===== src/rtl/eth_tx_pkg.sv =====
// Shared types and constants for the Ethernet TX framing controller.
// State codes are fixed because the datapath field mux decodes them directly.
package eth_tx_pkg;

   typedef enum logic [3:0] {
      ST_IDLE      = 4'd0,
      ST_PREAMBLE  = 4'd1,
      ST_SFD       = 4'd2,
      ST_DEST_ADDR = 4'd3,
      ST_SRC_ADDR  = 4'd4,
      ST_LEN_TYPE  = 4'd5,
      ST_DATA      = 4'd6,
      ST_PAD       = 4'd7,
      ST_FCS       = 4'd8,
      ST_IFG       = 4'd9
   } tx_state_e;

   localparam int unsigned PREAMBLE_BYTES_DEF = 7;
   localparam int unsigned SFD_BYTES          = 1;
   localparam int unsigned MAC_BYTES          = 6;
   localparam int unsigned LEN_TYPE_BYTES     = 2;
   localparam int unsigned FCS_BYTES          = 4;

   localparam int unsigned LEN_W = 11;
   localparam int unsigned PAD_W = 6;

   typedef struct packed {
      logic tx_en;
      logic crc_en;
      logic fifo_rd;
      logic pad_en;
      logic underrun_err;
      logic len_err;
   } tx_ctrl_t;

   // Zero-pad byte count needed to bring a payload up to the minimum frame size.
   function automatic logic [PAD_W-1:0] calc_pad(input logic [LEN_W-1:0] len,
                                                 input int unsigned      min_payload);
      if (32'(len) < min_payload) begin
         return PAD_W'(min_payload - 32'(len));
      end
      return '0;
   endfunction

endpackage


===== src/rtl/eth_tx_sym_cnt.sv =====
// Symbol-within-byte and byte-within-field counter for the TX framing FSM.
// Field_Done marks the last symbol of the last byte of the current field.
module eth_tx_sym_cnt
   import eth_tx_pkg::*;
#(
   parameter int unsigned SPB = 4
) (
   input  logic             Clk,
   input  logic             Rst,
   input  logic             Clr,
   input  logic [LEN_W-1:0] Field_Len,
   output logic [2:0]       Sym_Idx,
   output logic             Byte_Wrap,
   output logic             Field_Done
);

   localparam logic [2:0] SYM_LAST = 3'(SPB - 1);

   logic [2:0]       sym_q, sym_d;
   logic [LEN_W-1:0] byte_q, byte_d;

   assign Byte_Wrap  = (sym_q == SYM_LAST);
   assign Field_Done = Byte_Wrap && (byte_q == (Field_Len - LEN_W'(1)));
   assign Sym_Idx    = sym_q;

   // NOTE: every signal written here gets a default first, so no latch is inferred.
   always_comb begin
      sym_d  = sym_q;
      byte_d = byte_q;
      if (Clr) begin
         sym_d  = '0;
         byte_d = '0;
      end else if (Byte_Wrap) begin
         sym_d  = '0;
         byte_d = byte_q + LEN_W'(1);
      end else begin
         sym_d  = sym_q + 3'd1;
      end
   end

   // NOTE: state flops use non-blocking assignments; reset is sampled on the clock edge.
   always_ff @(posedge Clk) begin
      if (Rst) begin
         sym_q  <= '0;
         byte_q <= '0;
      end else begin
         sym_q  <= sym_d;
         byte_q <= byte_d;
      end
   end

endmodule


===== src/rtl/eth_tx_frame_ctrl.sv =====
// Ethernet TX framing controller: sequences preamble through IFG for a 2/4/8-bit PHY path,
// with length-driven frame end, zero padding, FIFO underrun abort and IFG enforcement.
module eth_tx_frame_ctrl
   import eth_tx_pkg::*;
#(
   parameter int unsigned DATA_W         = 2,
   parameter int unsigned PREAMBLE_BYTES = PREAMBLE_BYTES_DEF,
   parameter int unsigned MIN_PAYLOAD    = 46,
   parameter int unsigned MAX_PAYLOAD    = 1500,
   parameter int unsigned IFG_BYTES      = 12
) (
   input  logic             Clk,
   input  logic             Rst,
   input  logic             Eth_Pkt_Rdy,
   input  logic [LEN_W-1:0] Pkt_Len,
   input  logic             Fifo_Empty,
   output logic             Fifo_Rd,
   output logic [3:0]       Tx_Ctrl_FSM_State,
   output logic [2:0]       Sym_Idx,
   output logic             Tx_En,
   output logic             Crc_En,
   output logic             Pad_En,
   output logic             Underrun_Err,
   output logic             Len_Err
);

   localparam int unsigned      SPB     = 8 / DATA_W;
   localparam logic [LEN_W-1:0] MAX_LEN = LEN_W'(MAX_PAYLOAD);

   tx_state_e        state_q, state_d;
   logic [LEN_W-1:0] len_q, len_d;
   logic [PAD_W-1:0] pad_q, pad_d;
   tx_ctrl_t         ctl_q, ctl_d;

   logic [LEN_W-1:0] field_len;
   logic             field_done;
   logic             byte_wrap;
   logic             cnt_clr;
   logic             rd_slot;

   eth_tx_sym_cnt #(
      .SPB (SPB)
   ) u_sym_cnt (
      .Clk        (Clk),
      .Rst        (Rst),
      .Clr        (cnt_clr),
      .Field_Len  (field_len),
      .Sym_Idx    (Sym_Idx),
      .Byte_Wrap  (byte_wrap),
      .Field_Done (field_done)
   );

   always_comb begin
      field_len = '0;
      case (state_q)
         ST_PREAMBLE:  field_len = LEN_W'(PREAMBLE_BYTES);
         ST_SFD:       field_len = LEN_W'(SFD_BYTES);
         ST_DEST_ADDR: field_len = LEN_W'(MAC_BYTES);
         ST_SRC_ADDR:  field_len = LEN_W'(MAC_BYTES);
         ST_LEN_TYPE:  field_len = LEN_W'(LEN_TYPE_BYTES);
         ST_DATA:      field_len = len_q;
         ST_PAD:       field_len = LEN_W'(pad_q);
         ST_FCS:       field_len = LEN_W'(FCS_BYTES);
         ST_IFG:       field_len = LEN_W'(IFG_BYTES);
         default:      field_len = '0;
      endcase
   end

   always_comb begin
      state_d       = state_q;
      len_d         = len_q;
      pad_d         = pad_q;
      ctl_d         = '0;
      rd_slot       = 1'b0;

      case (state_q)
         ST_IDLE: begin
            if (Eth_Pkt_Rdy) begin
               if (Pkt_Len <= MAX_LEN) begin
                  state_d = ST_PREAMBLE;
                  len_d   = Pkt_Len;
                  pad_d   = calc_pad(Pkt_Len, MIN_PAYLOAD);
               end else begin
                  ctl_d.len_err = 1'b1;
               end
            end
         end
         ST_PREAMBLE:  if (field_done) state_d = ST_SFD;
         ST_SFD:       if (field_done) state_d = ST_DEST_ADDR;
         ST_DEST_ADDR: if (field_done) state_d = ST_SRC_ADDR;
         ST_SRC_ADDR:  if (field_done) state_d = ST_LEN_TYPE;
         ST_LEN_TYPE: begin
            if (field_done) begin
               if (len_q != '0)      state_d = ST_DATA;
               else if (pad_q != '0) state_d = ST_PAD;
               else                  state_d = ST_FCS;
            end
         end
         ST_DATA: begin
            if (field_done) begin
               if (pad_q != '0) state_d = ST_PAD;
               else             state_d = ST_FCS;
            end
         end
         ST_PAD:  if (field_done) state_d = ST_FCS;
         ST_FCS:  if (field_done) state_d = ST_IFG;
         ST_IFG:  if (field_done) state_d = ST_IDLE;
         default: state_d = ST_IDLE;
      endcase

      // The next cycle opens a payload byte: FIFO state decides read or abort one cycle early
      // so Fifo_Rd and Underrun_Err can both be registered.
      rd_slot = (state_d == ST_DATA) && ((state_q != ST_DATA) || byte_wrap);
      if (rd_slot && Fifo_Empty) begin
         state_d            = ST_IFG;
         ctl_d.underrun_err = 1'b1;
      end
      ctl_d.fifo_rd = rd_slot && !Fifo_Empty;

      ctl_d.tx_en  = state_d inside {[ST_PREAMBLE:ST_FCS]};
      ctl_d.crc_en = state_d inside {[ST_DEST_ADDR:ST_PAD]};
      ctl_d.pad_en = (state_d == ST_PAD);
   end

   // Counters restart on every field boundary and stay parked while idle.
   assign cnt_clr = (state_d != state_q) || (state_d == ST_IDLE);

   always_ff @(posedge Clk) begin
      if (Rst) begin
         state_q <= ST_IDLE;
         len_q   <= '0;
         pad_q   <= '0;
         ctl_q   <= '0;
      end else begin
         state_q <= state_d;
         len_q   <= len_d;
         pad_q   <= pad_d;
         ctl_q   <= ctl_d;
      end
   end

   assign Tx_Ctrl_FSM_State = state_q;
   assign Tx_En             = ctl_q.tx_en;
   assign Crc_En            = ctl_q.crc_en;
   assign Fifo_Rd           = ctl_q.fifo_rd;
   assign Pad_En            = ctl_q.pad_en;
   assign Underrun_Err      = ctl_q.underrun_err;
   assign Len_Err           = ctl_q.len_err;

endmodule


===== config.mk =====
export PLATFORM = asap7
export DESIGN_NAME = eth_tx_frame_ctrl
export DESIGN_NICKNAME = d
export VERILOG_FILES = /design/src/rtl/eth_tx_pkg.sv /design/src/rtl/eth_tx_sym_cnt.sv /design/src/rtl/eth_tx_frame_ctrl.sv
export SDC_FILE = /design/constraint.sdc
export NUM_CORES = 1
export LEC_CHECK = 0
export ABC_AREA = 1
export BUFFER_PORTS_ARGS = -buffer_cell BUFx4_ASAP7_75t_R
export CORE_MARGIN = 0.5
export CORE_UTILIZATION = 30
export CORNER = TC
export CTS_CLUSTER_SIZE = 8
export DETAILED_ROUTE_END_ITERATION = 6
export SYNTH_ARGS = -nofsm -noshare
export SYNTH_HDL_FRONTEND = slang
export SYNTH_HIERARCHICAL = 1
export SYNTH_MINIMUM_KEEP_SIZE = 0
export SYNTH_SLANG_ARGS = --single-unit

===== constraint.sdc =====
# times in ps, capacitances in fF
create_clock -name Clk -period 2070 [get_ports Clk]
set_input_delay 414 -clock Clk [delete_from_list [all_inputs] [get_ports Clk]]
set_output_delay 414 -clock Clk [all_outputs]
set_load 2 [all_outputs]

==> impl_results.html, run 1 <==
<table>
<tr><th>Metric</th><th>Value</th></tr>
<tr><th colspan="2">Layout</th></tr>
<tr><td>Filler Cell Count</td><td>~730</td></tr>
<tr><td>Cell area after layout</td><td>roughly 53 um^2</td></tr>
<tr><td>Area used by sequential logic in the layout</td><td>12.0 um^2</td></tr>
<tr><td>Most common library cell in the layout ignoring fill and taps</td><td>INVx1_ASAP7_75t_R</td></tr>
<tr><td>Number of nets in the finished design</td><td>between 400 and 500</td></tr>
<tr><td>Proportion of layout cells with a drive suffix above 1</td><td>between 20% and 30%</td></tr>
<tr><td>N_diodes</td><td>0</td></tr>
<tr><td>Most used cells in the layout excluding fill and tap cells</td><td>53 x INVx1_ASAP7_75t_R, 41 x DFFHQNx1_ASAP7_75t_R, 41 x NOR2x1_ASAP7_75t_R</td></tr>
<tr><td>Area added between synthesis and finish</td><td>10.4%</td></tr>
<tr><td>Multi-input logic area</td><td>between 30 and 40 um^2</td></tr>
<tr><td>Final instance count without filler cells</td><td>510</td></tr>
<tr><th colspan="2">Global route</th></tr>
<tr><td>Global route total overflow</td><td>0</td></tr>
<tr><td>Global-route usage over all layers</td><td>5.81%</td></tr>
<tr><td>Via count of the first global-routing pass</td><td>3018</td></tr>
<tr><td>Maximum number of pins on one net before global-route repair</td><td>21</td></tr>
<tr><td>Global-route wire length before repair</td><td>1380 um</td></tr>
<tr><th colspan="2">Worst setup path</th></tr>
<tr><td>Cell repeated most along the worst path</td><td>NAND2x2_ASAP7_75t_R</td></tr>
<tr><td>Critical register-to-register path startpoint</td><td>Tx_Ctrl_FSM_State[3]</td></tr>
<tr><td>Biggest cell delay along the critical path</td><td>106 ps</td></tr>
<tr><td>Largest fanout of any net on the critical path</td><td>11</td></tr>
<tr><td>Slowest CP cell</td><td>DFFHQNx1_ASAP7_75t_R</td></tr>
<tr><td>Kind of end point of the critical path</td><td>flop</td></tr>
<tr><td>Data arrival time at the worst-slack endpoint</td><td>around 910 ps</td></tr>
<tr><td>Startpoint type of the worst setup path</td><td>flop</td></tr>
<tr><td>Start point of the critical path</td><td>Tx_Ctrl_FSM_State[3]</td></tr>
<tr><td>WS Path Type</td><td>reg2reg</td></tr>
<tr><td>CP required</td><td>between 2000 and 2500 ps</td></tr>
<tr><th colspan="2">STA</th></tr>
<tr><td>Total negative setup slack</td><td>0 ps</td></tr>
<tr><td>Final Max Tran Viols</td><td>0</td></tr>
<tr><td>RSZ-0062 raised after global routing</td><td>no</td></tr>
<tr><td>Worst setup slack after layout</td><td>roughly 1200 ps</td></tr>
<tr><td>Transition time of the tightest slew-check pin</td><td>141 ps</td></tr>
<tr><td>Count of endpoints failing setup in the final report</td><td>0</td></tr>
<tr><td>Final-layout worst hold slack</td><td>around 60 ps</td></tr>
<tr><td>Remaining max-slew budget at the tightest pin</td><td>a little under three fifths</td></tr>
<tr><td>Final hold violation count</td><td>0</td></tr>
<tr><td>Minimum clock period</td><td>about 860 ps</td></tr>
<tr><td>Worst Skew</td><td>5.22 ps</td></tr>
<tr><td>Fmax achieved</td><td>approximately 1.2 GHz</td></tr>
<tr><td>Share of the clock period used by the worst path</td><td>between 40% and 50%</td></tr>
<tr><th colspan="2">Power and ir drop</th></tr>
<tr><td>Switching power share of the total</td><td>about a third</td></tr>
<tr><td>Cell Pwr Density</td><td>1090 nW/um^2</td></tr>
<tr><td>Combinational share of power</td><td>approximately 23%</td></tr>
<tr><td>Maximum vdd ir drop</td><td>just over 0.4 mV</td></tr>
<tr><td>Leak Pwr</td><td>between 40 and 50 nW</td></tr>
<tr><td>Switching power summed over all nets</td><td>around 0.018 mW</td></tr>
<tr><td>Proportion of power drawn by the clock network</td><td>between 30 and 40%</td></tr>
<tr><td>Share of total power in sequential cells</td><td>between 40% and 50%</td></tr>
<tr><td>Internal power</td><td>about 0.040 mW</td></tr>
<tr><th colspan="2">Clocking</th></tr>
<tr><td>Number of sinks driven by the clock tree</td><td>just over 40</td></tr>
<tr><td>Hold buffer count at cts</td><td>0</td></tr>
<tr><td>Clock transition at the registers of the reported paths</td><td>between 30 and 40 ps</td></tr>
<tr><td>Worst skew pair latency</td><td>60 ps</td></tr>
<tr><td>Total clock buffers created by CTS</td><td>5</td></tr>
<tr><td>Htree depth</td><td>2</td></tr>
<tr><td>Worst-case clock buffer depth</td><td>2</td></tr>
<tr><td>Resized cells post-CTS</td><td>0</td></tr>
<tr><td>Root buffer cell</td><td>BUFx4_ASAP7_75t_R</td></tr>
<tr><td>CTS tree</td><td>built</td></tr>
<tr><td>Setup repair bufs after CTS</td><td>0</td></tr>
<tr><th colspan="2">Die</th></tr>
<tr><td>Number of placement rows</td><td>46</td></tr>
<tr><td>Initial core utilization</td><td>between 30% and 40%</td></tr>
<tr><td>Ports placed on the boundary</td><td>28</td></tr>
<tr><td>Total Die Area</td><td>between 150 and 200 um^2</td></tr>
<tr><td>Chip height</td><td>13.7 um</td></tr>
<tr><td>Die span in x</td><td>approximately 14 um</td></tr>
<tr><td>Placeable core region</td><td>approximately 160 um^2</td></tr>
<tr><th colspan="2">Logic synthesis</th></tr>
<tr><td>Instance count of the mapped netlist</td><td>slightly below 400</td></tr>
<tr><td>Netlist cell types</td><td>41</td></tr>
<tr><td>Syn_area_per_cell</td><td>approximately 0.12 um^2</td></tr>
<tr><td>Summed instance area of the synthesized netlist</td><td>approximately 48 um^2</td></tr>
<tr><td>Most frequently used flop master after synthesis</td><td>DFFHQNx1_ASAP7_75t_R</td></tr>
<tr><td>Number of storage elements in the synthesis netlist</td><td>slightly above 40</td></tr>
<tr><td>Post-Synthesis Net Count</td><td>just over 400</td></tr>
<tr><td>Sequential-to-total area share from yosys stat</td><td>between 20% and 30%</td></tr>
<tr><td>Fraction of registers with async set/reset</td><td>0%</td></tr>
<tr><td>Total of warnings raised by yosys</td><td>33</td></tr>
<tr><th colspan="2">Placed design</th></tr>
<tr><td>Port Buffers</td><td>27</td></tr>
<tr><td>Instance area at placement</td><td>~52 um^2</td></tr>
<tr><td>Cell total after placement</td><td>502</td></tr>
<tr><td>Worst setup slack before clock tree synthesis</td><td>1159 ps</td></tr>
<tr><td>Final weighted congestion of routability-driven global placement</td><td>around 0.55</td></tr>
<tr><td>Half-perimeter wire length after placement</td><td>just under 700 um</td></tr>
<tr><th colspan="2">Detailed routing</th></tr>
<tr><td>Wire length per cell</td><td>1.63 um</td></tr>
<tr><td>Final ANT Viol Nets</td><td>0</td></tr>
<tr><td>Routed vias</td><td>~3100</td></tr>
<tr><td>Vias/cell</td><td>6.16</td></tr>
<tr><td>Count of TritonRoute iterations in the first routing pass</td><td>2</td></tr>
<tr><td>Detailed-route wire length</td><td>between 800 and 900 um</td></tr>
<tr><td>Number of remaining DRC errors</td><td>0</td></tr>
<tr><td>DRC violation total after the first TritonRoute iteration</td><td>38</td></tr>
<tr><th colspan="2">Min path</th></tr>
<tr><td>Worst hold path class</td><td>reg2reg</td></tr>
<tr><td>Hold_sp</td><td>len_q[1]</td></tr>
<tr><th colspan="2">Job</th></tr>
<tr><td>Max cap viols</td><td>0</td></tr>
<tr><th colspan="2">Status</th></tr>
<tr><td>Run status</td><td>finished, final reports clean</td></tr>
</table>
## synth_stat cells (3+ instances only)
cell / number / area (um^2)
AND2x2_ASAP7_75t_R: 16 / 1.40
AND3x1_ASAP7_75t_R: 17 / 1.49
AO21x1_ASAP7_75t_R: 18 / 1.57
AOI211x1_ASAP7_75t_R: 3 / 0.525
AOI21x1_ASAP7_75t_R: 23 / 2.68
BUFx2_ASAP7_75t_R: 5 / 0.365
BUFx6f_ASAP7_75t_R: 4 / 0.583
DFFHQNx1_ASAP7_75t_R: 41 / 12.0
INVx1_ASAP7_75t_R: 53 / 2.32
INVx2_ASAP7_75t_R: 4 / 0.233
NAND2x1_ASAP7_75t_R: 40 / 3.50
NAND2x2_ASAP7_75t_R: 9 / 1.31
NAND3x1_ASAP7_75t_R: 12 / 1.92
NOR2x1_ASAP7_75t_R: 41 / 3.59
NOR2x2_ASAP7_75t_R: 10 / 1.46
NOR3x1_ASAP7_75t_R: 9 / 1.44
OA211x2_ASAP7_75t_R: 4 / 0.467
OA21x2_ASAP7_75t_R: 15 / 1.53
OAI21x1_ASAP7_75t_R: 26 / 3.03
OAI22x1_ASAP7_75t_R: 3 / 0.437
OR3x1_ASAP7_75t_R: 8 / 0.700
XNOR2x2_ASAP7_75t_R: 5 / 0.802
XOR2x2_ASAP7_75t_R: 7 / 1.12
## power by group through the flow
stage          logic [mW]  registers [mW]  clock network [mW]
6_report           0.0130          0.0256              0.0193
5_1_grt            0.0137          0.0256              0.0202
4_1_cts            0.0131          0.0256              0.0195
3_5_place_dp       0.0131          0.0266                   0
3_3_place_gp       0.0130          0.0266                   0
2_1_floorplan      0.0116          0.0263                   0
## per-stage QoR
stage | power (mW) | util, %
2_1_floorplan | 0.0379 | -
3_3_place_gp | 0.0396 | 33.1
3_5_place_dp | 0.0397 | 33.1
4_1_cts | 0.0582 | 33.9
5_1_grt | 0.0596 | 33.9
6_report | 0.0579 | 33.9
## state kept, by name, summed over array words and instances (netlist names)
| name | cells |
|---|---|
| len_q | 11 |
| u_sym_cnt/byte_q | 11 |
| pad_q | 6 |
| Tx_Ctrl_FSM_State | 4 |
| u_sym_cnt/Sym_Idx | 3 |
| Crc_En | 1 |
| Fifo_Rd | 1 |
| Len_Err | 1 |
| Pad_En | 1 |
| Tx_En | 1 |
| Underrun_Err | 1 |
## worst max-delay path, delay by kind of cell (launching register included)
| kind | cells | cell delay, ps |
|---|---|---|
| and+or+nand+nor | 20 | 482 |
| AOI/OAI and AO/OA | 5 | 123 |
| DFF | 1 | 106 |
| buffers and inverters | 4 | 86 |
| xor gates and xnor gates | 1 | 37 |
## layout make-up
class,count,share of cell area [%]
Tap cell,92,5.04
Clock buffer,6,1.78
Timing Repair Buffer,27,5.17
Multi-Input combinational cell,278,58.6
Sequential cell,41,22.4
Clock inverter,2,0.794
Inverter,64,6.21
## logic make-up (layout without fill, tap and decap cells)
family / count (synthesis) / after routing / synth area share, %
xor+xnor: 12 / 12 / 3.99
buf+inv: 78 / 99 / 10.6
simple gates: 170 / 170 / 38.2
flops: 41 / 41 / 24.8
compound gates: 96 / 96 / 22.5
## metal layers
layer / vias up / GRT usage, % / wire (um)
M5: 0 / 1.02 / 12
M2: 1694 / 14.1 / 353
M4: 19 / 1.64 / 53
M3: 110 / 11.4 / 410
M1: 1318 / - / -
M7: - / 0 / 0
M6: 0 / 0 / 0
## worst paths after layout
| check | end | slack (ps) | cells after the start |
|---|---|---|---|
| worst max-delay path | u_sym_cnt/byte_q[9] | 1207 | 30 |
| worst min-delay path | len_q[1] | 60 | 1 |
| worst max register to register | u_sym_cnt/byte_q[9] | 1207 | 30 |
| worst min register to register | len_q[1] | 60 | 1 |
No activity file was read; power rests on OpenSTA's default activity.
==> inputs of run 2 (changes only) <==
clock period = 730 ps   (was 2070 ps; I/O delays follow)
==> run 2 against run 1 <==
Against the previous run:
- sequential share of layout area decreased by 1.8 points
- critical path type unchanged
- count of clock-buffer cells in the layout is 1 higher
- utilization grew 2.9 points
==> impl_results.html, run 2 (synthesized netlist as in run 1, its figures left out) <==
<table>
<tr><th>Metric</th><th>Value</th></tr>
<tr><th colspan="2">Detailed routing</th></tr>
<tr><td>DRC violation total after the first TritonRoute iteration</td><td>47 (+24%)</td></tr>
<tr><td>Wire length per cell</td><td>1.57 um (-3.5%)</td></tr>
<tr><td>Detailed-route wire length</td><td>866 um (+4.5%)</td></tr>
<tr><td>Count of TritonRoute iterations in the first routing pass</td><td>2 (unchanged)</td></tr>
<tr><td>M3 wire length</td><td>426 um (+3.9%)</td></tr>
<tr><td>Total routed wire length on the M2 layer</td><td>380 um (+7.6%)</td></tr>
<tr><td>Routed vias</td><td>3318 (+5.6%)</td></tr>
<tr><td>Vias/cell</td><td>6.01 (-2.4%)</td></tr>
<tr><td>M4 layer wire length in the routed design</td><td>43 um (-19%)</td></tr>
<tr><td>Final ANT Viol Nets</td><td>0 (unchanged)</td></tr>
<tr><td>Number of remaining DRC errors</td><td>0 (unchanged)</td></tr>
<tr><th colspan="2">Layout</th></tr>
<tr><td>Area added between synthesis and finish</td><td>19.8%</td></tr>
<tr><td>Most common library cell in the layout ignoring fill and taps</td><td>INVx1_ASAP7_75t_R</td></tr>
<tr><td>N_diodes</td><td>0 (unchanged)</td></tr>
<tr><td>Area used by sequential logic in the layout</td><td>12.0 um^2 (unchanged)</td></tr>
<tr><td>Multi-input logic area</td><td>31.6 um^2 (+1.3%)</td></tr>
<tr><td>Proportion of layout cells with a drive suffix above 1</td><td>35.9% (+7.6 points)</td></tr>
<tr><td>Final instance count without filler cells</td><td>552 (+8.2%)</td></tr>
<tr><td>Filler Cell Count</td><td>721 (-0.69%)</td></tr>
<tr><td>Largest registers</td><td>len_q (11), u_sym_cnt/byte_q (11), pad_q (6)</td></tr>
<tr><td>Number of nets in the finished design</td><td>474 (+9.7%)</td></tr>
<tr><td>Most used cells in the layout excluding fill and tap cells</td><td>53 x INVx1_ASAP7_75t_R, 41 x DFFHQNx1_ASAP7_75t_R, 40 x NAND2x1_ASAP7_75t_R</td></tr>
<tr><th colspan="2">Die</th></tr>
<tr><td>Chip height</td><td>13.7 um (unchanged)</td></tr>
<tr><td>Initial core utilization</td><td>30.7% (unchanged)</td></tr>
<tr><td>Number of placement rows</td><td>46 (unchanged)</td></tr>
<tr><td>Ports placed on the boundary</td><td>28 (unchanged)</td></tr>
<tr><td>Die span in x</td><td>13.7 um (unchanged)</td></tr>
<tr><td>Placeable core region</td><td>157 um^2 (unchanged)</td></tr>
<tr><td>Total Die Area</td><td>187 um^2 (unchanged)</td></tr>
<tr><th colspan="2">STA</th></tr>
<tr><td>RSZ-0062 raised after global routing</td><td>yes</td></tr>
<tr><td>Share of the clock period used by the worst path</td><td>98.9% (+57 points)</td></tr>
<tr><td>Final Max Tran Viols</td><td>0 (unchanged)</td></tr>
<tr><td>Minimum clock period</td><td>722 ps (-141 ps)</td></tr>
<tr><td>Remaining max-slew budget at the tightest pin</td><td>54.5% (-1.5 points)</td></tr>
<tr><td>Worst Skew</td><td>4.33 ps (-0.883 ps)</td></tr>
<tr><td>Final-layout worst hold slack</td><td>62.2 ps (+1.91 ps)</td></tr>
<tr><td>Fmax achieved</td><td>1.39 GHz (+20%)</td></tr>
<tr><td>Worst setup slack after layout</td><td>8.39 ps (-1199 ps)</td></tr>
<tr><td>Transition time of the tightest slew-check pin</td><td>146 ps (+4.76 ps)</td></tr>
<tr><td>Count of endpoints failing setup in the final report</td><td>0 (unchanged)</td></tr>
<tr><td>Final hold violation count</td><td>0 (unchanged)</td></tr>
<tr><th colspan="2">Placed design</th></tr>
<tr><td>Cell total after placement</td><td>525 (+4.6%)</td></tr>
<tr><td>Final weighted congestion of routability-driven global placement</td><td>0.554 (+0.33%)</td></tr>
<tr><td>Half-perimeter wire length after placement</td><td>709 um (+2.6%)</td></tr>
<tr><td>Port Buffers</td><td>27 (unchanged)</td></tr>
<tr><td>Worst setup slack before clock tree synthesis</td><td>-12.1 ps (-1171 ps)</td></tr>
<tr><th colspan="2">Power and ir drop</th></tr>
<tr><td>Cell Pwr Density</td><td>2960 nW/um^2 (+170%)</td></tr>
<tr><td>Overall power after layout</td><td>0.171 mW (+190%)</td></tr>
<tr><td>Combinational share of power</td><td>24.3% (+1.8 points)</td></tr>
<tr><td>Maximum vdd ir drop</td><td>1.24 mV (+200%)</td></tr>
<tr><td>Switching power summed over all nets</td><td>0.0501 mW (+180%)</td></tr>
<tr><td>Switching power share of the total</td><td>29.3% (-2.1 points)</td></tr>
<tr><td>Proportion of power drawn by the clock network</td><td>33.4% (about the same)</td></tr>
<tr><td>Internal power</td><td>0.121 mW (+200%)</td></tr>
<tr><td>Share of total power in sequential cells</td><td>42.3% (-1.8 points)</td></tr>
<tr><td>Leak Pwr</td><td>55.8 nW (+21%)</td></tr>
<tr><th colspan="2">Clocking</th></tr>
<tr><td>Root buffer cell</td><td>BUFx4_ASAP7_75t_R</td></tr>
<tr><td>Clock transition at the registers of the reported paths</td><td>27 ps (-3 ps)</td></tr>
<tr><td>CTS tree</td><td>built</td></tr>
<tr><td>Hold buffer count at cts</td><td>0 (unchanged)</td></tr>
<tr><td>Total clock buffers created by CTS</td><td>5 (unchanged)</td></tr>
<tr><td>Worst skew pair latency</td><td>58 ps (-2 ps)</td></tr>
<tr><td>Number of sinks driven by the clock tree</td><td>41 (unchanged)</td></tr>
<tr><td>Htree depth</td><td>2 (unchanged)</td></tr>
<tr><td>Worst-case clock buffer depth</td><td>2 (unchanged)</td></tr>
<tr><th colspan="2">Min path</th></tr>
<tr><td>Worst hold path class</td><td>reg2reg</td></tr>
<tr><td>Hold_sp</td><td>len_q[4]</td></tr>
<tr><th colspan="2">Worst setup path</th></tr>
<tr><td>Critical path capture point</td><td>u_sym_cnt/Sym_Idx[1]</td></tr>
<tr><td>Internal reg-to-reg setup slack</td><td>8 ps (-1199 ps)</td></tr>
<tr><td>CP required</td><td>777 ps (-1341 ps)</td></tr>
<tr><td>Startpoint type of the worst setup path</td><td>flop</td></tr>
<tr><td>Critical register-to-register path startpoint</td><td>Tx_Ctrl_FSM_State[0]</td></tr>
<tr><td>Reg2reg end</td><td>u_sym_cnt/Sym_Idx[1]</td></tr>
<tr><td>Kind of end point of the critical path</td><td>flop</td></tr>
<tr><td>Largest fanout of any net on the critical path</td><td>7 (-4)</td></tr>
<tr><td>Biggest cell delay along the critical path</td><td>75 ps (-31 ps)</td></tr>
<tr><td>Worst Reg-to-Reg Cells</td><td>30 (unchanged)</td></tr>
<tr><td>Slowest CP cell</td><td>DFFHQNx1_ASAP7_75t_R</td></tr>
<tr><td>WS Path Type</td><td>reg2reg</td></tr>
<tr><td>Data arrival time at the worst-slack endpoint</td><td>768 ps (-142 ps)</td></tr>
<tr><td>Cell repeated most along the worst path</td><td>BUFx6f_ASAP7_75t_R</td></tr>
<tr><td>Start point of the critical path</td><td>Tx_Ctrl_FSM_State[0]</td></tr>
<tr><th colspan="2">Status</th></tr>
<tr><td>Run status</td><td>finished, final reports clean</td></tr>
<tr><th colspan="2">Global route</th></tr>
<tr><td>Global route total overflow</td><td>0 (unchanged)</td></tr>
<tr><td>Maximum number of pins on one net before global-route repair</td><td>18 (-14%)</td></tr>
<tr><td>Global-route wire length before repair</td><td>1390 um (+0.87%)</td></tr>
<tr><td>Global-route usage over all layers</td><td>5.83% (+0.019 points)</td></tr>
<tr><td>Via count of the first global-routing pass</td><td>3109 (+3.0%)</td></tr>
<tr><th colspan="2">Job</th></tr>
<tr><td>Max cap viols</td><td>0 (unchanged)</td></tr>
</table>
## run 2: layout make-up
type	count	area share, %
Clock buffer	7	1.99
Clock inverter	1	0.202
Multi-Input combinational cell	278	54.7
Sequential cell	41	20.7
Timing Repair Buffer	69	12.0
Tap cell	92	4.64
Inverter	64	5.75
## run 2: through the flow
stage / setup TNS (ps) / instance area, um^2 / util (%)
global route: -55.8 / 57.8 / 36.8
global placement: 0 / 54.1 / 34.5
CTS: 0 / 55.7 / 35.5
finish: 0 / 57.8 / 36.8
detailed placement: -21.7 / 54.1 / 34.5
floorplan: 0 / 48.3 / -
## run 2: worst min path at each step
stage / cells past startpoint / end
after floorplan: 1 / len_q[1]
after global placement: 1 / len_q[4]
after detailed placement: 1 / len_q[1]
after CTS: 1 / len_q[1]
after global routing: 1 / len_q[4]
final: 1 / len_q[4]
## run 2: worst max-delay path, delay by kind of cell (launching register included)
family / cells / cell delay, ps
DFF: 1 / 75
buffers and inverters: 6 / 126
xor gates and xnor gates: 2 / 59
AOI/OAI and AO/OA: 8 / 185
and+or+nand+nor: 14 / 255
## run 2: power by group through the flow
stage / sequential, mW / combinational [mW] / clock (mW)
floorplan: 0.0747 / 0.0329 / 0
global placement: 0.0751 / 0.0392 / 0
detailed placement: 0.0752 / 0.0394 / 0
CTS: 0.0723 / 0.0396 / 0.0580
global route: 0.0725 / 0.0436 / 0.0595
finish: 0.0724 / 0.0415 / 0.0570
## run 2: layer usage
| layer | up-vias | share of wire, % | GRT usage, % |
|---|---|---|---|
| M7 | - | 0 | 0 |
| M6 | 0 | 0 | 0 |
| M5 | 0 | 1.7 | 0.999 |
| M4 | 28 | 5.0 | 1.44 |
| M3 | 113 | 49 | 11.5 |
| M2 | 1778 | 44 | 14.2 |
| M1 | 1399 | - | - |
## run 2: repair_timing
action / 4_1_cts / 5_1_grt
gates cloned: 0 / 0
pin swaps: 1 / 24
gates resized for setup: 2 / 8
endpoints found under the setup margin: 4 / 11
setup buffers: 3 / 16
==> inputs of run 3 (changes only) <==
GPL_TIMING_DRIVEN = 0   (was not set)
SKIP_CTS_REPAIR_TIMING = 1   (was not set)
==> run 3 against run 2 <==
Against the previous run:
- the run now ends with negative setup slack unresolved
- total power shrank 9.1%
- final area is 2.0% higher
- sequential share of layout area fell by 0.41 points
- die area is the same
- flip-flop and latch count did not move
==> impl_results.html, run 3 (synthesized netlist as in run 1, its figures left out) <==
<table>
<tr><th>Metric</th><th>Value</th></tr>
<tr><th colspan="2">Worst setup path</th></tr>
<tr><td>Data arrival time at the worst-slack endpoint</td><td>777 ps (+9 ps)</td></tr>
<tr><td>Startpoint type of the worst setup path</td><td>flop</td></tr>
<tr><td>Combined buffer and inverter count along the critical path</td><td>6 (unchanged)</td></tr>
<tr><td>Cell family contributing the most delay on the critical path</td><td>simple AND/OR/NAND/NOR gates</td></tr>
<tr><td>Slowest CP cell</td><td>DFFHQNx1_ASAP7_75t_R</td></tr>
<tr><td>Kind of end point of the critical path</td><td>flop</td></tr>
<tr><td>Biggest cell delay along the critical path</td><td>58 ps (-18 ps)</td></tr>
<tr><td>CP required</td><td>777 ps (about the same)</td></tr>
<tr><td>Largest fanout of any net on the critical path</td><td>6 (-1)</td></tr>
<tr><td>Cell repeated most along the worst path</td><td>BUFx6f_ASAP7_75t_R</td></tr>
<tr><td>WS Path Type</td><td>reg2reg</td></tr>
<tr><th colspan="2">Clocking</th></tr>
<tr><td>Htree depth</td><td>2 (unchanged)</td></tr>
<tr><td>Clock transition at the registers of the reported paths</td><td>28 ps (about the same)</td></tr>
<tr><td>Worst skew pair latency</td><td>58 ps (about the same)</td></tr>
<tr><td>Worst-case clock buffer depth</td><td>2 (unchanged)</td></tr>
<tr><td>Number of sinks driven by the clock tree</td><td>41 (unchanged)</td></tr>
<tr><td>CTS tree</td><td>built</td></tr>
<tr><td>Root buffer cell</td><td>BUFx4_ASAP7_75t_R</td></tr>
<tr><td>Total clock buffers created by CTS</td><td>5 (unchanged)</td></tr>
<tr><th colspan="2">Die</th></tr>
<tr><td>Chip height</td><td>13.7 um (unchanged)</td></tr>
<tr><td>Placeable core region</td><td>157 um^2 (unchanged)</td></tr>
<tr><td>Die span in x</td><td>13.7 um (unchanged)</td></tr>
<tr><td>Ports placed on the boundary</td><td>28 (unchanged)</td></tr>
<tr><td>Number of placement rows</td><td>46 (unchanged)</td></tr>
<tr><td>Initial core utilization</td><td>30.7% (unchanged)</td></tr>
<tr><td>Total Die Area</td><td>187 um^2 (unchanged)</td></tr>
<tr><th colspan="2">Global route</th></tr>
<tr><td>Maximum number of pins on one net before global-route repair</td><td>14 (-4)</td></tr>
<tr><td>Global-route wire length before repair</td><td>1370 um (-1.4%)</td></tr>
<tr><td>Via count of the first global-routing pass</td><td>3082 (-0.87%)</td></tr>
<tr><td>Global route total overflow</td><td>0 (unchanged)</td></tr>
<tr><td>Global-route usage over all layers</td><td>5.76% (-0.075 points)</td></tr>
<tr><th colspan="2">Layout</th></tr>
<tr><td>Final instance count without filler cells</td><td>564 (+2.2%)</td></tr>
<tr><td>Largest registers</td><td>len_q (11), u_sym_cnt/byte_q (11), pad_q (6)</td></tr>
<tr><td>Number of nets in the finished design</td><td>486 (+2.5%)</td></tr>
<tr><td>Proportion of layout cells with a drive suffix above 1</td><td>38.6% (+2.7 points)</td></tr>
<tr><td>Multi-input logic area</td><td>31.8 um^2 (+0.55%)</td></tr>
<tr><td>Area added between synthesis and finish</td><td>22.2%</td></tr>
<tr><td>N_diodes</td><td>0 (unchanged)</td></tr>
<tr><td>Most common library cell in the layout ignoring fill and taps</td><td>INVx1_ASAP7_75t_R</td></tr>
<tr><td>Area used by sequential logic in the layout</td><td>12.0 um^2 (unchanged)</td></tr>
<tr><td>Most used cells in the layout excluding fill and tap cells</td><td>51 x INVx1_ASAP7_75t_R, 41 x DFFHQNx1_ASAP7_75t_R, 39 x NOR2x1_ASAP7_75t_R</td></tr>
<tr><td>Filler Cell Count</td><td>726 (+0.69%)</td></tr>
<tr><th colspan="2">Detailed routing</th></tr>
<tr><td>Final ANT Viol Nets</td><td>0 (unchanged)</td></tr>
<tr><td>Total routed wire length on the M2 layer</td><td>396 um (+4.2%)</td></tr>
<tr><td>M3 wire length</td><td>425 um (-0.23%)</td></tr>
<tr><td>Wire length per cell</td><td>1.57 um (-0.21%)</td></tr>
<tr><td>Vias/cell</td><td>6.00 (-0.12%)</td></tr>
<tr><td>Routed vias</td><td>3386 (+2.0%)</td></tr>
<tr><td>M4 layer wire length in the routed design</td><td>47 um (+9.3%)</td></tr>
<tr><td>Count of TritonRoute iterations in the first routing pass</td><td>4 (+2)</td></tr>
<tr><td>Number of remaining DRC errors</td><td>0 (unchanged)</td></tr>
<tr><td>Detailed-route wire length</td><td>883 um (+2.0%)</td></tr>
<tr><td>DRC violation total after the first TritonRoute iteration</td><td>39 (-17%)</td></tr>
<tr><th colspan="2">Power and ir drop</th></tr>
<tr><td>Maximum vdd ir drop</td><td>0.850 mV (-32%)</td></tr>
<tr><td>Cell Pwr Density</td><td>2630 nW/um^2 (-11%)</td></tr>
<tr><td>Leak Pwr</td><td>58.6 nW (+5.0%)</td></tr>
<tr><th colspan="2">Placed design</th></tr>
<tr><td>Worst setup slack before clock tree synthesis</td><td>-55.2 ps (-43.1 ps)</td></tr>
<tr><td>Port Buffers</td><td>27 (unchanged)</td></tr>
<tr><td>Final weighted congestion of routability-driven global placement</td><td>0.534 (-3.6%)</td></tr>
<tr><td>Cell total after placement</td><td>516 (-1.7%)</td></tr>
<tr><td>Half-perimeter wire length after placement</td><td>686 um (-3.2%)</td></tr>
<tr><th colspan="2">Min path</th></tr>
<tr><td>Worst hold path class</td><td>reg2reg</td></tr>
<tr><th colspan="2">STA</th></tr>
<tr><td>Final Max Tran Viols</td><td>0 (unchanged)</td></tr>
<tr><td>Fmax achieved</td><td>1.37 GHz (-1.2%)</td></tr>
<tr><td>Transition time of the tightest slew-check pin</td><td>79.3 ps (-66.3 ps)</td></tr>
<tr><td>Worst Skew</td><td>4.01 ps (-0.325 ps)</td></tr>
<tr><td>RSZ-0062 raised after global routing</td><td>yes</td></tr>
<tr><td>Final hold violation count</td><td>0 (unchanged)</td></tr>
<tr><td>Worst setup slack after layout</td><td>-0.445 ps (-8.83 ps)</td></tr>
<tr><td>Count of endpoints failing setup in the final report</td><td>1 (+1)</td></tr>
<tr><td>Share of the clock period used by the worst path</td><td>100% (+1.2 points)</td></tr>
<tr><td>Final-layout worst hold slack</td><td>58.4 ps (-3.81 ps)</td></tr>
<tr><td>Minimum clock period</td><td>730 ps (+8.83 ps)</td></tr>
<tr><td>Remaining max-slew budget at the tightest pin</td><td>75.2% (+21 points)</td></tr>
<tr><th colspan="2">Job</th></tr>
<tr><td>Max cap viols</td><td>0 (unchanged)</td></tr>
<tr><th colspan="2">Status</th></tr>
<tr><td>Violations in the final reports</td><td>negative setup slack</td></tr>
<tr><td>Run status</td><td>complete, but fails checks</td></tr>
</table>
[run 3: changes by cell type in the layout (fill, tap and decap cells not counted), sizes merged]
cell and delta:
INV +1, BUF +11
[run 3: path summary, 6_finish.rpt]
| check | depth (start not counted) | to | slack, ps | start |
|---|---|---|---|---|
| setup reg to reg | 29 | u_sym_cnt/Sym_Idx[1] | -0.4 | Tx_Ctrl_FSM_State[2] |
| hold / removal | 1 | len_q[1] | 58 | len_q[1] |
| hold reg to reg | 1 | len_q[1] | 58 | len_q[1] |
| setup / recovery | 29 | u_sym_cnt/Sym_Idx[1] | -0.4 | Tx_Ctrl_FSM_State[2] |
[run 3: final cells by class]
cell class | instances | area share (%)
plain buffers | 14 | 3.14
clock buffers | 6 | 0.990
clock inverters | 2 | 0.297
inverters | 64 | 5.76
multi-input cells | 278 | 53.9
flip-flops and latches | 41 | 20.3
well taps | 92 | 4.55
repair buffers | 67 | 11.1
[run 3: layer usage]
metal,vias to the layer above,GRT usage (%),part of all wire (%)
M7,-,0,0
M6,0,0,0
M5,0,0.886,1.6
M4,16,1.57,5.3
M3,116,11.1,48
M2,1830,14.4,45
M1,1424,-,-
[run 3: through the flow]
| step | power (mW) | utilization [%] | setup TNS, ps | cell area [um^2] |
|---|---|---|---|---|
| 4_1_cts | 0.152 | 34.7 | -537 | 54.5 |
| 2_1_floorplan | 0.108 | - | 0 | 48.3 |
| 6_report | 0.155 | 37.6 | -0.445 | 58.9 |
| 3_5_place_dp | 0.114 | 34.2 | -523 | 53.7 |
| 5_1_grt | 0.160 | 37.6 | -99.4 | 58.9 |
| 3_3_place_gp | 0.114 | 34.2 | -449 | 53.7 |
[run 3: power by group]
group          switching [mW]  total [mW]  internal (mW)  leakage, nW
Combinational          0.0235      0.0436         0.0200         48.7
Clock                  0.0242      0.0394         0.0152        0.870
Sequential            0.00282      0.0723         0.0694         9.09
Total                  0.0505       0.155          0.105         58.6
[run 3: worst register-to-register path: cells and delay by family (launching register included)]
family / cells / stage delay [ps]
flip-flops: 1 / 58
buffers and inverters: 6 / 136
AO/OA/AOI/OAI: 5 / 140
AND/OR/NAND/NOR: 18 / 386
